[src/rtl/wb_pkg.sv]
// wb_pkg: shared encodings, select codes, state enum and select decode for the write-back sequencer.
package wb_pkg;
  typedef enum logic [2:0] {
    WB_NONE, WB_RTYPE, WB_ITYPE, WB_LOAD, WB_JAL, WB_JALR, WB_MFHI, WB_MFLO
  } wb_kind_e;

  localparam logic [1:0] RD_RT = 2'b00;
  localparam logic [1:0] RD_RD = 2'b01;
  localparam logic [1:0] RD_31 = 2'b10;

  localparam logic [2:0] WD_ALU = 3'b000;
  localparam logic [2:0] WD_MDR = 3'b001;
  localparam logic [2:0] WD_PC  = 3'b010;
  localparam logic [2:0] WD_HI  = 3'b011;
  localparam logic [2:0] WD_LO  = 3'b100;

  typedef enum logic [1:0] {S_IDLE, S_MEM_WAIT, S_WRITE, S_FINISH} state_e;

  function automatic logic [1:0] rd_sel(input logic [2:0] k);
    return (k == WB_JAL) ? RD_31 :
           (k == WB_RTYPE || k == WB_JALR || k == WB_MFHI || k == WB_MFLO) ? RD_RD : RD_RT;
  endfunction

  function automatic logic [2:0] wd_sel(input logic [2:0] k);
    return (k == WB_LOAD) ? WD_MDR :
           (k == WB_JAL || k == WB_JALR) ? WD_PC :
           (k == WB_MFHI) ? WD_HI :
           (k == WB_MFLO) ? WD_LO : WD_ALU;
  endfunction
endpackage

[src/rtl/wb_sequencer.sv]
// wb_sequencer: register-file write-back sequencer; drives dest/data selects, reg_write strobe and done pulse.
module wb_sequencer
  import wb_pkg::*;
#(
  parameter int MEM_LATENCY = 2
) (
  input  logic       clk,
  input  logic       reset,
  input  logic       start,
  input  logic [2:0] wb_kind,
  input  logic [4:0] inst20_16,
  input  logic [4:0] inst15_11,
  input  logic       abort,
  output logic [1:0] mux_regDest_control,
  output logic [2:0] mux_wd_control,
  output logic       reg_write,
  output logic       busy,
  output logic       done
);
  localparam logic [3:0] LAT_M1 = 4'((MEM_LATENCY > 0) ? MEM_LATENCY - 1 : 0);

  state_e     state_q, state_d;
  logic [3:0] cnt_q, cnt_d;
  logic [1:0] rdsel_q, rdsel_d;
  logic [2:0] wdsel_q, wdsel_d;
  logic [4:0] rt_q, rt_d, rd_q, rd_d;
  logic [4:0] dest;

  always_comb begin
    state_d = state_q;
    cnt_d   = cnt_q;
    rdsel_d = rdsel_q;
    wdsel_d = wdsel_q;
    rt_d    = rt_q;
    rd_d    = rd_q;
    unique case (state_q)
      S_IDLE: if (start && !abort) begin
        rt_d    = inst20_16;
        rd_d    = inst15_11;
        rdsel_d = rd_sel(wb_kind);
        wdsel_d = wd_sel(wb_kind);
        cnt_d   = LAT_M1;
        state_d = (wb_kind == WB_NONE) ? S_FINISH :
                  (wb_kind == WB_LOAD && MEM_LATENCY > 0) ? S_MEM_WAIT : S_WRITE;
      end
      S_MEM_WAIT: begin
        state_d = abort ? S_IDLE : (cnt_q == 4'd0) ? S_WRITE : S_MEM_WAIT;
        cnt_d   = (cnt_q == 4'd0) ? cnt_q : cnt_q - 4'd1;
      end
      S_WRITE:  state_d = S_FINISH;
      S_FINISH: state_d = S_IDLE;
      default:  state_d = S_IDLE;
    endcase
    // selects are only meaningful while a job is in flight
    if (state_d == S_IDLE) begin
      rdsel_d = RD_RT;
      wdsel_d = WD_ALU;
    end
  end

  always_ff @(posedge clk) begin
    if (reset) begin
      state_q <= S_IDLE;
      cnt_q   <= '0;
      rdsel_q <= '0;
      wdsel_q <= '0;
      rt_q    <= '0;
      rd_q    <= '0;
    end else begin
      state_q <= state_d;
      cnt_q   <= cnt_d;
      rdsel_q <= rdsel_d;
      wdsel_q <= wdsel_d;
      rt_q    <= rt_d;
      rd_q    <= rd_d;
    end
  end

  assign dest                = (rdsel_q == RD_RD) ? rd_q : (rdsel_q == RD_31) ? 5'd31 : rt_q;
  assign reg_write           = (state_q == S_WRITE) && (dest != 5'd0);
  assign done                = (state_q == S_FINISH);
  assign busy                = (state_q != S_IDLE);
  assign mux_regDest_control = rdsel_q;
  assign mux_wd_control      = wdsel_q;
endmodule

[config.mk]
export PLATFORM = asap7
export DESIGN_NAME = wb_sequencer
export DESIGN_NICKNAME = d
export VERILOG_FILES = /design/src/rtl/wb_pkg.sv /design/src/rtl/wb_sequencer.sv
export SDC_FILE = /design/constraint.sdc
export NUM_CORES = 1
export LEC_CHECK = 0
export BUFFER_PORTS_ARGS = -buffer_cell BUFx2_ASAP7_75t_R
export CORE_MARGIN = 1
export CORE_UTILIZATION = 59
export CORNER = BC
export CTS_CLUSTER_SIZE = 20
export DETAILED_ROUTE_END_ITERATION = 6
export GPL_TIMING_DRIVEN = 0
export PLACE_DENSITY = 0.84
export SLEW_MARGIN = 20
export SYNTH_ARGS = -nofsm -noshare
export SYNTH_HDL_FRONTEND = slang
export SYNTH_SLANG_ARGS = --single-unit
[constraint.sdc]
# times in ps, capacitances in fF
create_clock -name clk -period 285 [get_ports clk]
set_input_delay 28.5 -clock clk [delete_from_list [all_inputs] [get_ports clk]]
set_output_delay 28.5 -clock clk [all_outputs]
set_load 10 [all_outputs]
==> impl_results.md, run 1 <==
- Status: completed
- Worst setup margin: 77.01 ps
- DIE WIDTH: 7.218 um
- Compound-Gate Fraction of Synth Area: 23.23%
- Commonest cells after routing, fill and taps aside: 29 x BUFx2, 21 x DFFHQNx1, 16 x OA211x2
- CTS sink count: 21
- Diodes inserted: 0
- HPWL after detailed placement: 229.8 um
- Peak VDD IR: 6679 uV
- XOR/XNOR share of the synthesized area: 2.995%
- Post-CTS setup buffers: 0
- FFs w/ async S/R, synth: 0%
- CP Capture Type: output port
- Post-route DRC: 0
- Critical path class: flop to output port
- Combinational share of power: 29.9%
- Design Area, Final: 19.22 um^2
- Most common cell after layout, fill and taps aside: BUFx2
- CTS buffer count: 3
- Num rows: 19
- Vias per cell: 6.375
- # resized after CTS: 0
- Maxcap violations: 0
- Fin crit share: 72.98%
- Hold Vio Cnt, Final: 0
- Pre-CTS WS: 103.5 ps
- Adder-cell area share of the yosys netlist: 0%
- Ranking of synthesized cells by area: DFFHQNx1 38%, OA211x2 12%, NAND2x1 7.1%, INVx1 4.1%, AND4x1 3.2%
- Core area: 26.59 um^2
- Psw: 0.08077 mW
- GRT Residual Overflow: 0
- R2r endpoint: rd_q[3]$_SDFFE_PP0P_
- GPL Wtd Cong: 0.5160
- Area post-placement: 18.92 um^2
- Critical Path Fanout Max: 3
- Vias in the first global route: 1239
- Largest net degree at the start of global routing: 12
- Clock root cell: BUFx2
- Ports: 25
- CTS Buffer Depth: 2
- Clock-pin transition on the worst setup and hold timing paths: 26 ps
- Netlist Area Pre-Place: 16.07 um^2
- Largest area contributor in the netlist: DFFHQNx1
- Share of layout cells above drive strength 1: 45.89%
- Total Routing Usage GR: 7.668%
- Layout net count: 164
- Reg2Reg Setup Slack: 103 ps
- Hold Path Depth: 2
- RSZ-0062 raised after global routing: false
- Drt pass-1 iters: 2
- Starting Density: 60.42%
- Simple-gate share of the synthesized area: 26.50%
- Fin crit period: 208.0 ps
- TritonCTS clock tree: built
- Clock power frac: 20.4%
- Fmax: 4808 MHz
- Largest family of logic cells by synthesized area: simple AND/OR/NAND/NOR gates
- Setup Skew: 2.954 ps
- FF-to-FF Start: state_q[1]$_SDFF_PP0_
- Main synth FF type: DFFHQNx1
- FILL cells: 141
- Syn Inst Count: 118
- Crit path launch type: flop
- Worst Hold End: cnt_q[0]$_SDFFE_PP0P_
- Post-DR wirelength/cell: 1.576 um
- First-pass GRT wire length: 518 um
- Cts hold-fix bufs: 0
- P_leak: 12.31 nW
- Setup violations, final: 0
- Worst Hold Class: primary input to flop
- WL M2: 112 um
- WL M3: 143 um
- Max_slew headroom: 87.01%
- Worst Tran Pin Value: 41.58 ps
- Syn_nets: 135
- Routed Antenna Nets: 0
- Power Density: 13390 nW/um^2
- Die area: 52.10 um^2
- Hold_sp: reset
- H-tree depth: 1
- Worst-skew pair later-pin latency: 35 ps
- Detailed router's first-iteration violation count: 19
- Die Height: 7.218 um
- Via count: 1173
- Switching part of the total power: 31.38%
- Final wirelength: 290 um
- Int Power: 0.1766 mW
- Port-buffer cells: 24
- M4 wire len: 24 um
- Synth Register Bits: 21
- Ys Warns: 1
- R2R depth: 7
- Reg power frac: 49.7%
- Fin util: 72.26%
- Critical path startpoint: mux_regDest_control[1]$_SDFFE_PP0P_
- CP required: 257 ps
- Share of the synthesized area in the top cell type: 38.11%
- Layout area overhead: 19.60%
- Arrival time worst endpoint: 179 ps
- Avg Inst Size Synth: 0.1362 um^2
- Post-synthesis sequential area ratio: 38.11%
- Yosys cell types: 30
- Max-slew violations: 0
- Final setup TNS: 0 ps
-- state kept, by name, indices dropped and copies added (netlist names) --
| register | cells |
|---|---|
| rt_q | 5 |
| mux_regDest_control | 2 |
| state_q | 2 |
| cnt_q | 4 |
| mux_wd_control | 3 |
| rd_q | 5 |
-- power groups by stage --
| stage | Sequential, mW | Combinational [mW] | Clock [mW] |
|---|---|---|---|
| after detailed placement | 0.132 | 0.0769 | 0 |
| after floorplan | 0.131 | 0.0623 | 0 |
| after CTS | 0.128 | 0.0772 | 0.0526 |
| after global routing | 0.128 | 0.0801 | 0.0552 |
| final | 0.128 | 0.0771 | 0.0525 |
| after global placement | 0.132 | 0.0759 | 0 |
-- cells in the mapped netlist (all sizes together), types with 2 or more instances --
cell type,count
AO31,2
AO21,4
INV,16
OR3,3
AND4,5
AND2,5
OA21,4
XOR2,2
DFFHQN,21
AND3,5
OR4,2
AND5,3
OR2,2
OA211,16
BUF,5
NOR3,2
NAND2,13
-- kinds of logic (layout without fill, tap and decap cells) --
logic type	after synthesis	after routing
compound gates	30	30
xor+xnor	3	3
flops	21	21
simple gates	43	43
buf+inv	21	49
-- layout make-up --
type | count | area [um^2] | area share [%]
multi-input cells | 76 | 8.471 | 44.08
repair buffers | 24 | 1.750 | 9.105
clock buffers | 4 | 0.2916 | 1.517
well taps | 38 | 1.108 | 5.766
flip-flops and latches | 21 | 6.124 | 31.87
inverters | 16 | 0.7582 | 3.945
plain buffers | 5 | 0.7144 | 3.718
-- worst max-delay path, cell delays in order (launching register included) --
cell	delay, ps
DFFHQNx1	47
XNOR2x2	24
AND5x1	31
AOI211x1	14
BUFx2	28
-- worst max path at each step --
| stage | cells past startpoint | end | slack, ps |
|---|---|---|---|
| 2_1_floorplan | 7 | rt_q[4]$_SDFFE_PP0P_ | 105 |
| 3_3_place_gp | 7 | rd_q[4]$_SDFFE_PP0P_ | 104 |
| 3_5_place_dp | 7 | rd_q[4]$_SDFFE_PP0P_ | 104 |
| 4_1_cts | 4 | reg_write | 76 |
| 5_1_grt | 4 | reg_write | 72 |
| 6_report | 4 | reg_write | 77 |
-- layer usage --
metal | GRT usage (%) | vias up | part of all wire (%)
M7 | 0 | - | 0
M6 | 0 | 0 | 0
M5 | 2.431 | 0 | 3.1
M4 | 2.705 | 13 | 8.3
M3 | 16.14 | 64 | 49
M2 | 15.98 | 621 | 39
M1 | - | 475 | -
-- per-stage QoR --
stage / hold WS [ps] / cells / total power [mW]
2_1_floorplan: 24.51 / 118 / 0.1938
3_3_place_gp: 41.23 / 180 / 0.2080
3_5_place_dp: 41.53 / 180 / 0.2092
4_1_cts: 2.206 / 184 / 0.2577
5_1_grt: 1.265 / 184 / 0.2638
6_report: 1.881 / 184 / 0.2574
Note: power is estimated with default switching activity, not from simulation.
==> run 2: changes to the inputs <==
CORE_UTILIZATION = 49   (was 59)
PLACE_DENSITY = 0.75   (was 0.84)
clock period = 180 ps   (was 285 ps; I/O delays follow)
==> run 2 against run 1 <==
  * The run now ends with setup timing unresolved
  * Design area rose by 7.7%
  * Critical path depth stayed put
  * Critical path type unchanged
  * Sequential power up 59%
  * Final cell count up 9.2%
==> impl_results.md, run 2 (synthesized netlist as in run 1, its figures left out) <==
- Power Density: 21900 nW/um^2
- Pre-CTS WS: 0.2685 ps
- Combinational share of power: 29.6%
- Routed Antenna Nets: 0
- Clock root cell: BUFx2
- Hold Vio Cnt, Final: 0
- Tot Pwr: 0.4531 mW
- Largest net degree at the start of global routing: 13
- M4 wire len: 21 um
- Crit path launch type: flop
- Core area: 30.62 um^2
- Post-Place Cells: 182
- Worst-skew pair later-pin latency: 35 ps
- CP Capture Type: output port
- Clock-pin transition on the worst setup and hold timing paths: 26 ps
- P_leak: 13.70 nW
- Hold_sp: inst15_11[1]
- Setup violations, final: 1
- Commonest cells after routing, fill and taps aside: 37 x BUFx2, 20 x DFFHQNx1, 16 x OA211x2
- Setup Skew: 2.985 ps
- Port-buffer cells: 24
- GPL Wtd Cong: 0.4656
- Num rows: 20
- Vias in the first global route: 1190
- CTS Buffer Depth: 2
- Die Height: 7.726 um
- Ports: 25
- Peak VDD IR: 12920 uV
- H-tree depth: 1
- Post-route DRC: 0
- Reg power frac: 44.7%
- Post-DR wirelength/cell: 1.463 um
- DIE WIDTH: 7.726 um
- Hold Path Depth: 2
- Drt pass-1 iters: 2
- Total Routing Usage GR: 6.258%
- Psw: 0.1332 mW
- Non-filler cells, final: 201
- Clock power frac: 25.8%
- R2R depth: 8
- Layout net count: 179
- Die area: 59.69 um^2
- Starting Density: 52.48%
- Layout area overhead: 28.77%
- Worst setup margin: -8.806 ps
- Failing checks: setup timing
- Worst Tran Pin Value: 39.57 ps
- HPWL after detailed placement: 214.9 um
- Fmax: 5296 MHz
- RSZ-0062 raised after global routing: true
- Status: complete, but fails checks
- CTS sink count: 21
- Fin util: 67.57%
- Int Power: 0.3199 mW
- Detailed router's first-iteration violation count: 17
- Hold Slack: 1.078 ps
- First-pass GRT wire length: 485 um
- CP required: 162 ps
- Largest regs: rd_q x5, rt_q x5, cnt_q x4
- Switching part of the total power: 29.39%
- Maxcap violations: 0
- Diodes inserted: 0
- CTS buffer count: 3
- Arrival time worst endpoint: 171 ps
- Most common cell after layout, fill and taps aside: BUFx2
- TritonCTS clock tree: built
- Critical path startpoint: mux_regDest_control[1]$_SDFFE_PP0P_
- Fin crit share: 104.9%
- Final wirelength: 294 um
- FILL cells: 160
- Critical path class: flop to output port
- Critical Path Fanout Max: 3
- WL M3: 139 um
- Fin crit period: 188.8 ps
- Worst Hold Class: primary input to flop
- Max_slew headroom: 87.63%
- Via count: 1224
- Share of layout cells above drive strength 1: 51.55%
- GRT Residual Overflow: 0
- Max-slew violations: 0
- FF-to-FF Start: state_q[0]$_SDFF_PP0_
- WL M2: 114 um
- Vias per cell: 6.090
## run 2: cell count changes in the layout (fill, tap and decap cells not counted), sizes merged
cell / before / now
BUF: 33 / 48
## run 2: metal layers
layer	up-vias	GRT usage, %	share of wire (%)
M7	-	0	0
M6	0	0	0
M5	0	2.146	5.8
M4	20	2.383	7.1
M3	60	12.25	47
M2	639	13.89	39
M1	505	-	-
## run 2: power by group through the flow
stage / Sequential [mW] / Clock (mW) / Combinational (mW)
after global placement: 0.209 / 0 / 0.120
final: 0.203 / 0.117 / 0.134
after CTS: 0.202 / 0.117 / 0.124
after floorplan: 0.208 / 0 / 0.0986
after detailed placement: 0.209 / 0 / 0.122
after global routing: 0.203 / 0.122 / 0.139
## run 2: final cells by class
class	instances	area, um^2	area share, %
Timing Repair Buffer	39	2.989	14.45
Multi-Input combinational cell	76	8.471	40.94
Tap cell	40	1.166	5.638
Inverter	16	0.7582	3.665
Buffer	5	0.7144	3.453
Sequential cell	21	6.138	29.67
Clock buffer	4	0.4520	2.185
## run 2: metrics by stage
step,TNS [ps],cell area [um^2]
after floorplan,0,16.07
after global placement,-0.1943,18.98
after detailed placement,0,18.98
after CTS,-11.08,19.67
after global routing,-14.52,20.69
final,-8.806,20.69
## run 2: what timing repair did
action,CTS,global route
endpoints found under the hold margin,4,7
endpoints found under the setup margin,1,13
pin swaps,2,0
setup buffers,0,5
resized for setup,1,1
hold buffers,3,7
## run 2: final timing paths
| check | endpoint | slack (ps) |
|---|---|---|
| max | reg_write | -9 |
| min reg2reg | cnt_q[3]$_SDFFE_PP0P_ | 43 |
| max reg2reg | rt_q[4]$_SDFFE_PP0P_ | 6 |
| min | rd_q[1]$_SDFFE_PP0P_ | 1 |
## run 2: critical path, stage by stage, from the launching register on
cell and delay, ps:
DFFHQNx1 47, XNOR2x2 24, AND5x1 26, AOI211x1 15, BUFx3 24
==> run 3: changes to the inputs <==
ABC_AREA = 1   (was not set)
==> run 3 against run 2 <==
  * The flow still finishes with violations (setup timing)
  * Critical path depth rose by 2
  * Flip-flop and latch count did not move
  * Clock power barely moved
  * Setup slack improved by 8.7 ps
  * Worst hold slack improved by 2.1 ps
  * Final cell count rose by 7.0%
==> impl_results.md, run 3 <==
- Status: complete, but fails checks
- Failing checks: setup timing
- Ys Warns: 1
- Top post-synthesis cells by count: 22 x NAND2x1, 21 x DFFHQNx1, 17 x INVx1
- Worst-skew pair later-pin latency: 35 ps
- Drt pass-1 iters: 2
- Post-route DRC: 0
- Setup violations, final: 1
- Hold Path Depth: 3
- Max_slew headroom: 82.67%
- Highest metal used: M5
- Arrival time worst endpoint: 162 ps
- Worst setup margin: -0.1357 ps
- Die Height: 7.834 um
- Peak VDD IR: 9596 uV
- WL M3: 148 um
- Die area: 61.37 um^2
- Non-filler cells, final: 215
- Critical Path Fanout Max: 3
- Hold Slack: 3.205 ps
- Starting Density: 50.91%
- Syn_nets: 151
- Critical path class: flop to output port
- Detailed router's first-iteration violation count: 3
- Most common cell after layout, fill and taps aside: BUFx2
- Critical path startpoint: mux_regDest_control[1]$_SDFFE_PP0P_
- CP required: 162 ps
- Via count: 1168
- Diodes inserted: 0
- FFs w/ async S/R, synth: 0%
- Crit path launch type: flop
- Ranking of synthesized cells by area: DFFHQNx1 37%, NAND2x1 12%, AOI21x1 7.7%, OA211x2 7.0%, NOR2x1 6.3%
- GRT Residual Overflow: 0
- CTS sink count: 21
- Largest area contributor in the netlist: DFFHQNx1
- CTS buffer count: 3
- Hold_sp: reset
- DIE WIDTH: 7.834 um
- Hold Vio Cnt, Final: 0
- Main synth FF type: DFFHQNx1
- Largest regs: rd_q x5, rt_q x5, cnt_q x4
- Worst Hold Class: primary input to flop
- Fmax: 5551 MHz
- Share of layout cells above drive strength 1: 41.62%
- R2r endpoint: rt_q[1]$_SDFFE_PP0P_
- M4 wire len: 17 um
- Count leader, synth: NAND2x1
- Post-DR wirelength/cell: 1.321 um
- Layout area overhead: 25.87%
- R2R depth: 5
- Vias in the first global route: 1230
- Largest net degree at the start of global routing: 13
- Netlist Area Pre-Place: 16.68 um^2
- Maxcap violations: 0
- Post-synthesis sequential area ratio: 36.71%
- TritonCTS clock tree: built
- Layout net count: 191
- HPWL after detailed placement: 221.6 um
- Core area: 32.76 um^2
- Total Routing Usage GR: 6.227%
- CTS Buffer Depth: 2
- Num rows: 21
- Share of the synthesized area in the top cell type: 36.71%
- Worst Tran Pin Value: 55.45 ps
- Final wirelength: 284 um
- Routed Antenna Nets: 0
- Fin crit period: 180.1 ps
- Yosys cell types: 22
- Ports: 25
- CP Capture Type: output port
- Post-Place Cells: 200
- P_leak: 13.00 nW
- Power Density: 21560 nW/um^2
- Fin crit share: 100.1%
- WL M2: 105 um
- Reg2Reg Setup Slack: 21 ps
- Clock-pin transition on the worst setup and hold timing paths: 26 ps
- RSZ-0062 raised after global routing: true
- Avg Inst Size Synth: 0.1245 um^2
- Setup Skew: 2.748 ps
- Max-slew violations: 0
- FF-to-FF Start: state_q[0]$_SDFF_PP0_
- Syn Inst Count: 134
- First-pass GRT wire length: 475 um
- H-tree depth: 1
- Port-buffer cells: 24
- Vias per cell: 5.433
- Commonest cells after routing, fill and taps aside: 38 x BUFx2, 22 x NAND2x1, 21 x DFFHQNx1
- Synth Register Bits: 21
- Worst Hold End: cnt_q[1]$_SDFFE_PP0P_
- Final setup TNS: -0.1357 ps
- Clock root cell: BUFx2
- GPL Wtd Cong: 0.4864
## run 3: changes by cell type after synthesis, sizes merged, moves of 5 or more
cell,before,now
AOI21,1,11
INV,16,22
NAND2,13,24
NOR2,1,14
OA211,16,10
OAI21,1,6
## run 3: cell type report
type / instances / area [um^2]
Tap cell: 42 / 1.225
Sequential cell: 21 / 6.124
Fill cell: 174 / 11.77
Buffer: 4 / 0.5686
Multi-Input combinational cell: 87 / 8.952
Inverter: 22 / 1.050
Clock buffer: 4 / 0.4520
Timing Repair Buffer: 35 / 2.624
## run 3: cell families after synthesis
family | Yosys count | share of synthesized area (%)
xor+xnor | 1 | 0.9615
simple gates | 50 | 28.50
buf+inv | 26 | 9.615
flops | 21 | 36.71
compound gates | 36 | 24.21
## run 3: critical path: stages, from the launching register on
cell	delay, ps
DFFHQNx1	45
INVx2	10
NOR2x1	10
AND3x1	18
AO21x1	15
NOR2x1	10
BUFx6f	18
## run 3: power breakdown
group | total [mW] | switching (mW) | internal (mW)
Sequential | 0.204 | 0.0111 | 0.193
Combinational | 0.131 | 0.0743 | 0.0569
Clock | 0.117 | 0.0570 | 0.0603
Total | 0.453 | 0.142 | 0.310
## run 3: timing repair
item	in CTS	in global routing
resized for setup	4	0
hold buffers	5	6
pin swaps	1	0
hold endpoints to repair	6	6
setup endpoints to repair	1	1
cloned	0	0
setup buffers	0	0
## run 3: metal layers
metal,track usage [%],up-vias
M7,0,-
M6,0,0
M5,2.882,0
M4,2.500,19
M3,13.40,42
M2,11.61,599
M1,-,508
## run 3: how the worst max path moves through the flow
| stage | slack (ps) | cells past startpoint | endpoint |
|---|---|---|---|
| after global placement | 21 | 5 | rd_q[2]$_SDFFE_PP0P_ |
| final | -0.1 | 6 | reg_write |
| after global routing | -6 | 6 | reg_write |
| after floorplan | 9 | 5 | reg_write |
| after detailed placement | 19 | 5 | rd_q[3]$_SDFFE_PP0P_ |
| after CTS | -0.3 | 6 | reg_write |
## run 3: stage by stage
| step | worst slack [ps] | instance area, um^2 | utilization [%] | power [mW] |
|---|---|---|---|---|
| global route | -5.963 | 21.00 | 64.09 | 0.4653 |
| detailed placement | 18.73 | 19.65 | 59.99 | 0.3360 |
| floorplan | 8.965 | 16.68 | - | 0.3128 |
| global placement | 20.61 | 19.65 | 59.99 | 0.3341 |
| finish | -0.1357 | 21.00 | 64.09 | 0.4527 |
| CTS | -0.2585 | 20.56 | 62.75 | 0.4516 |
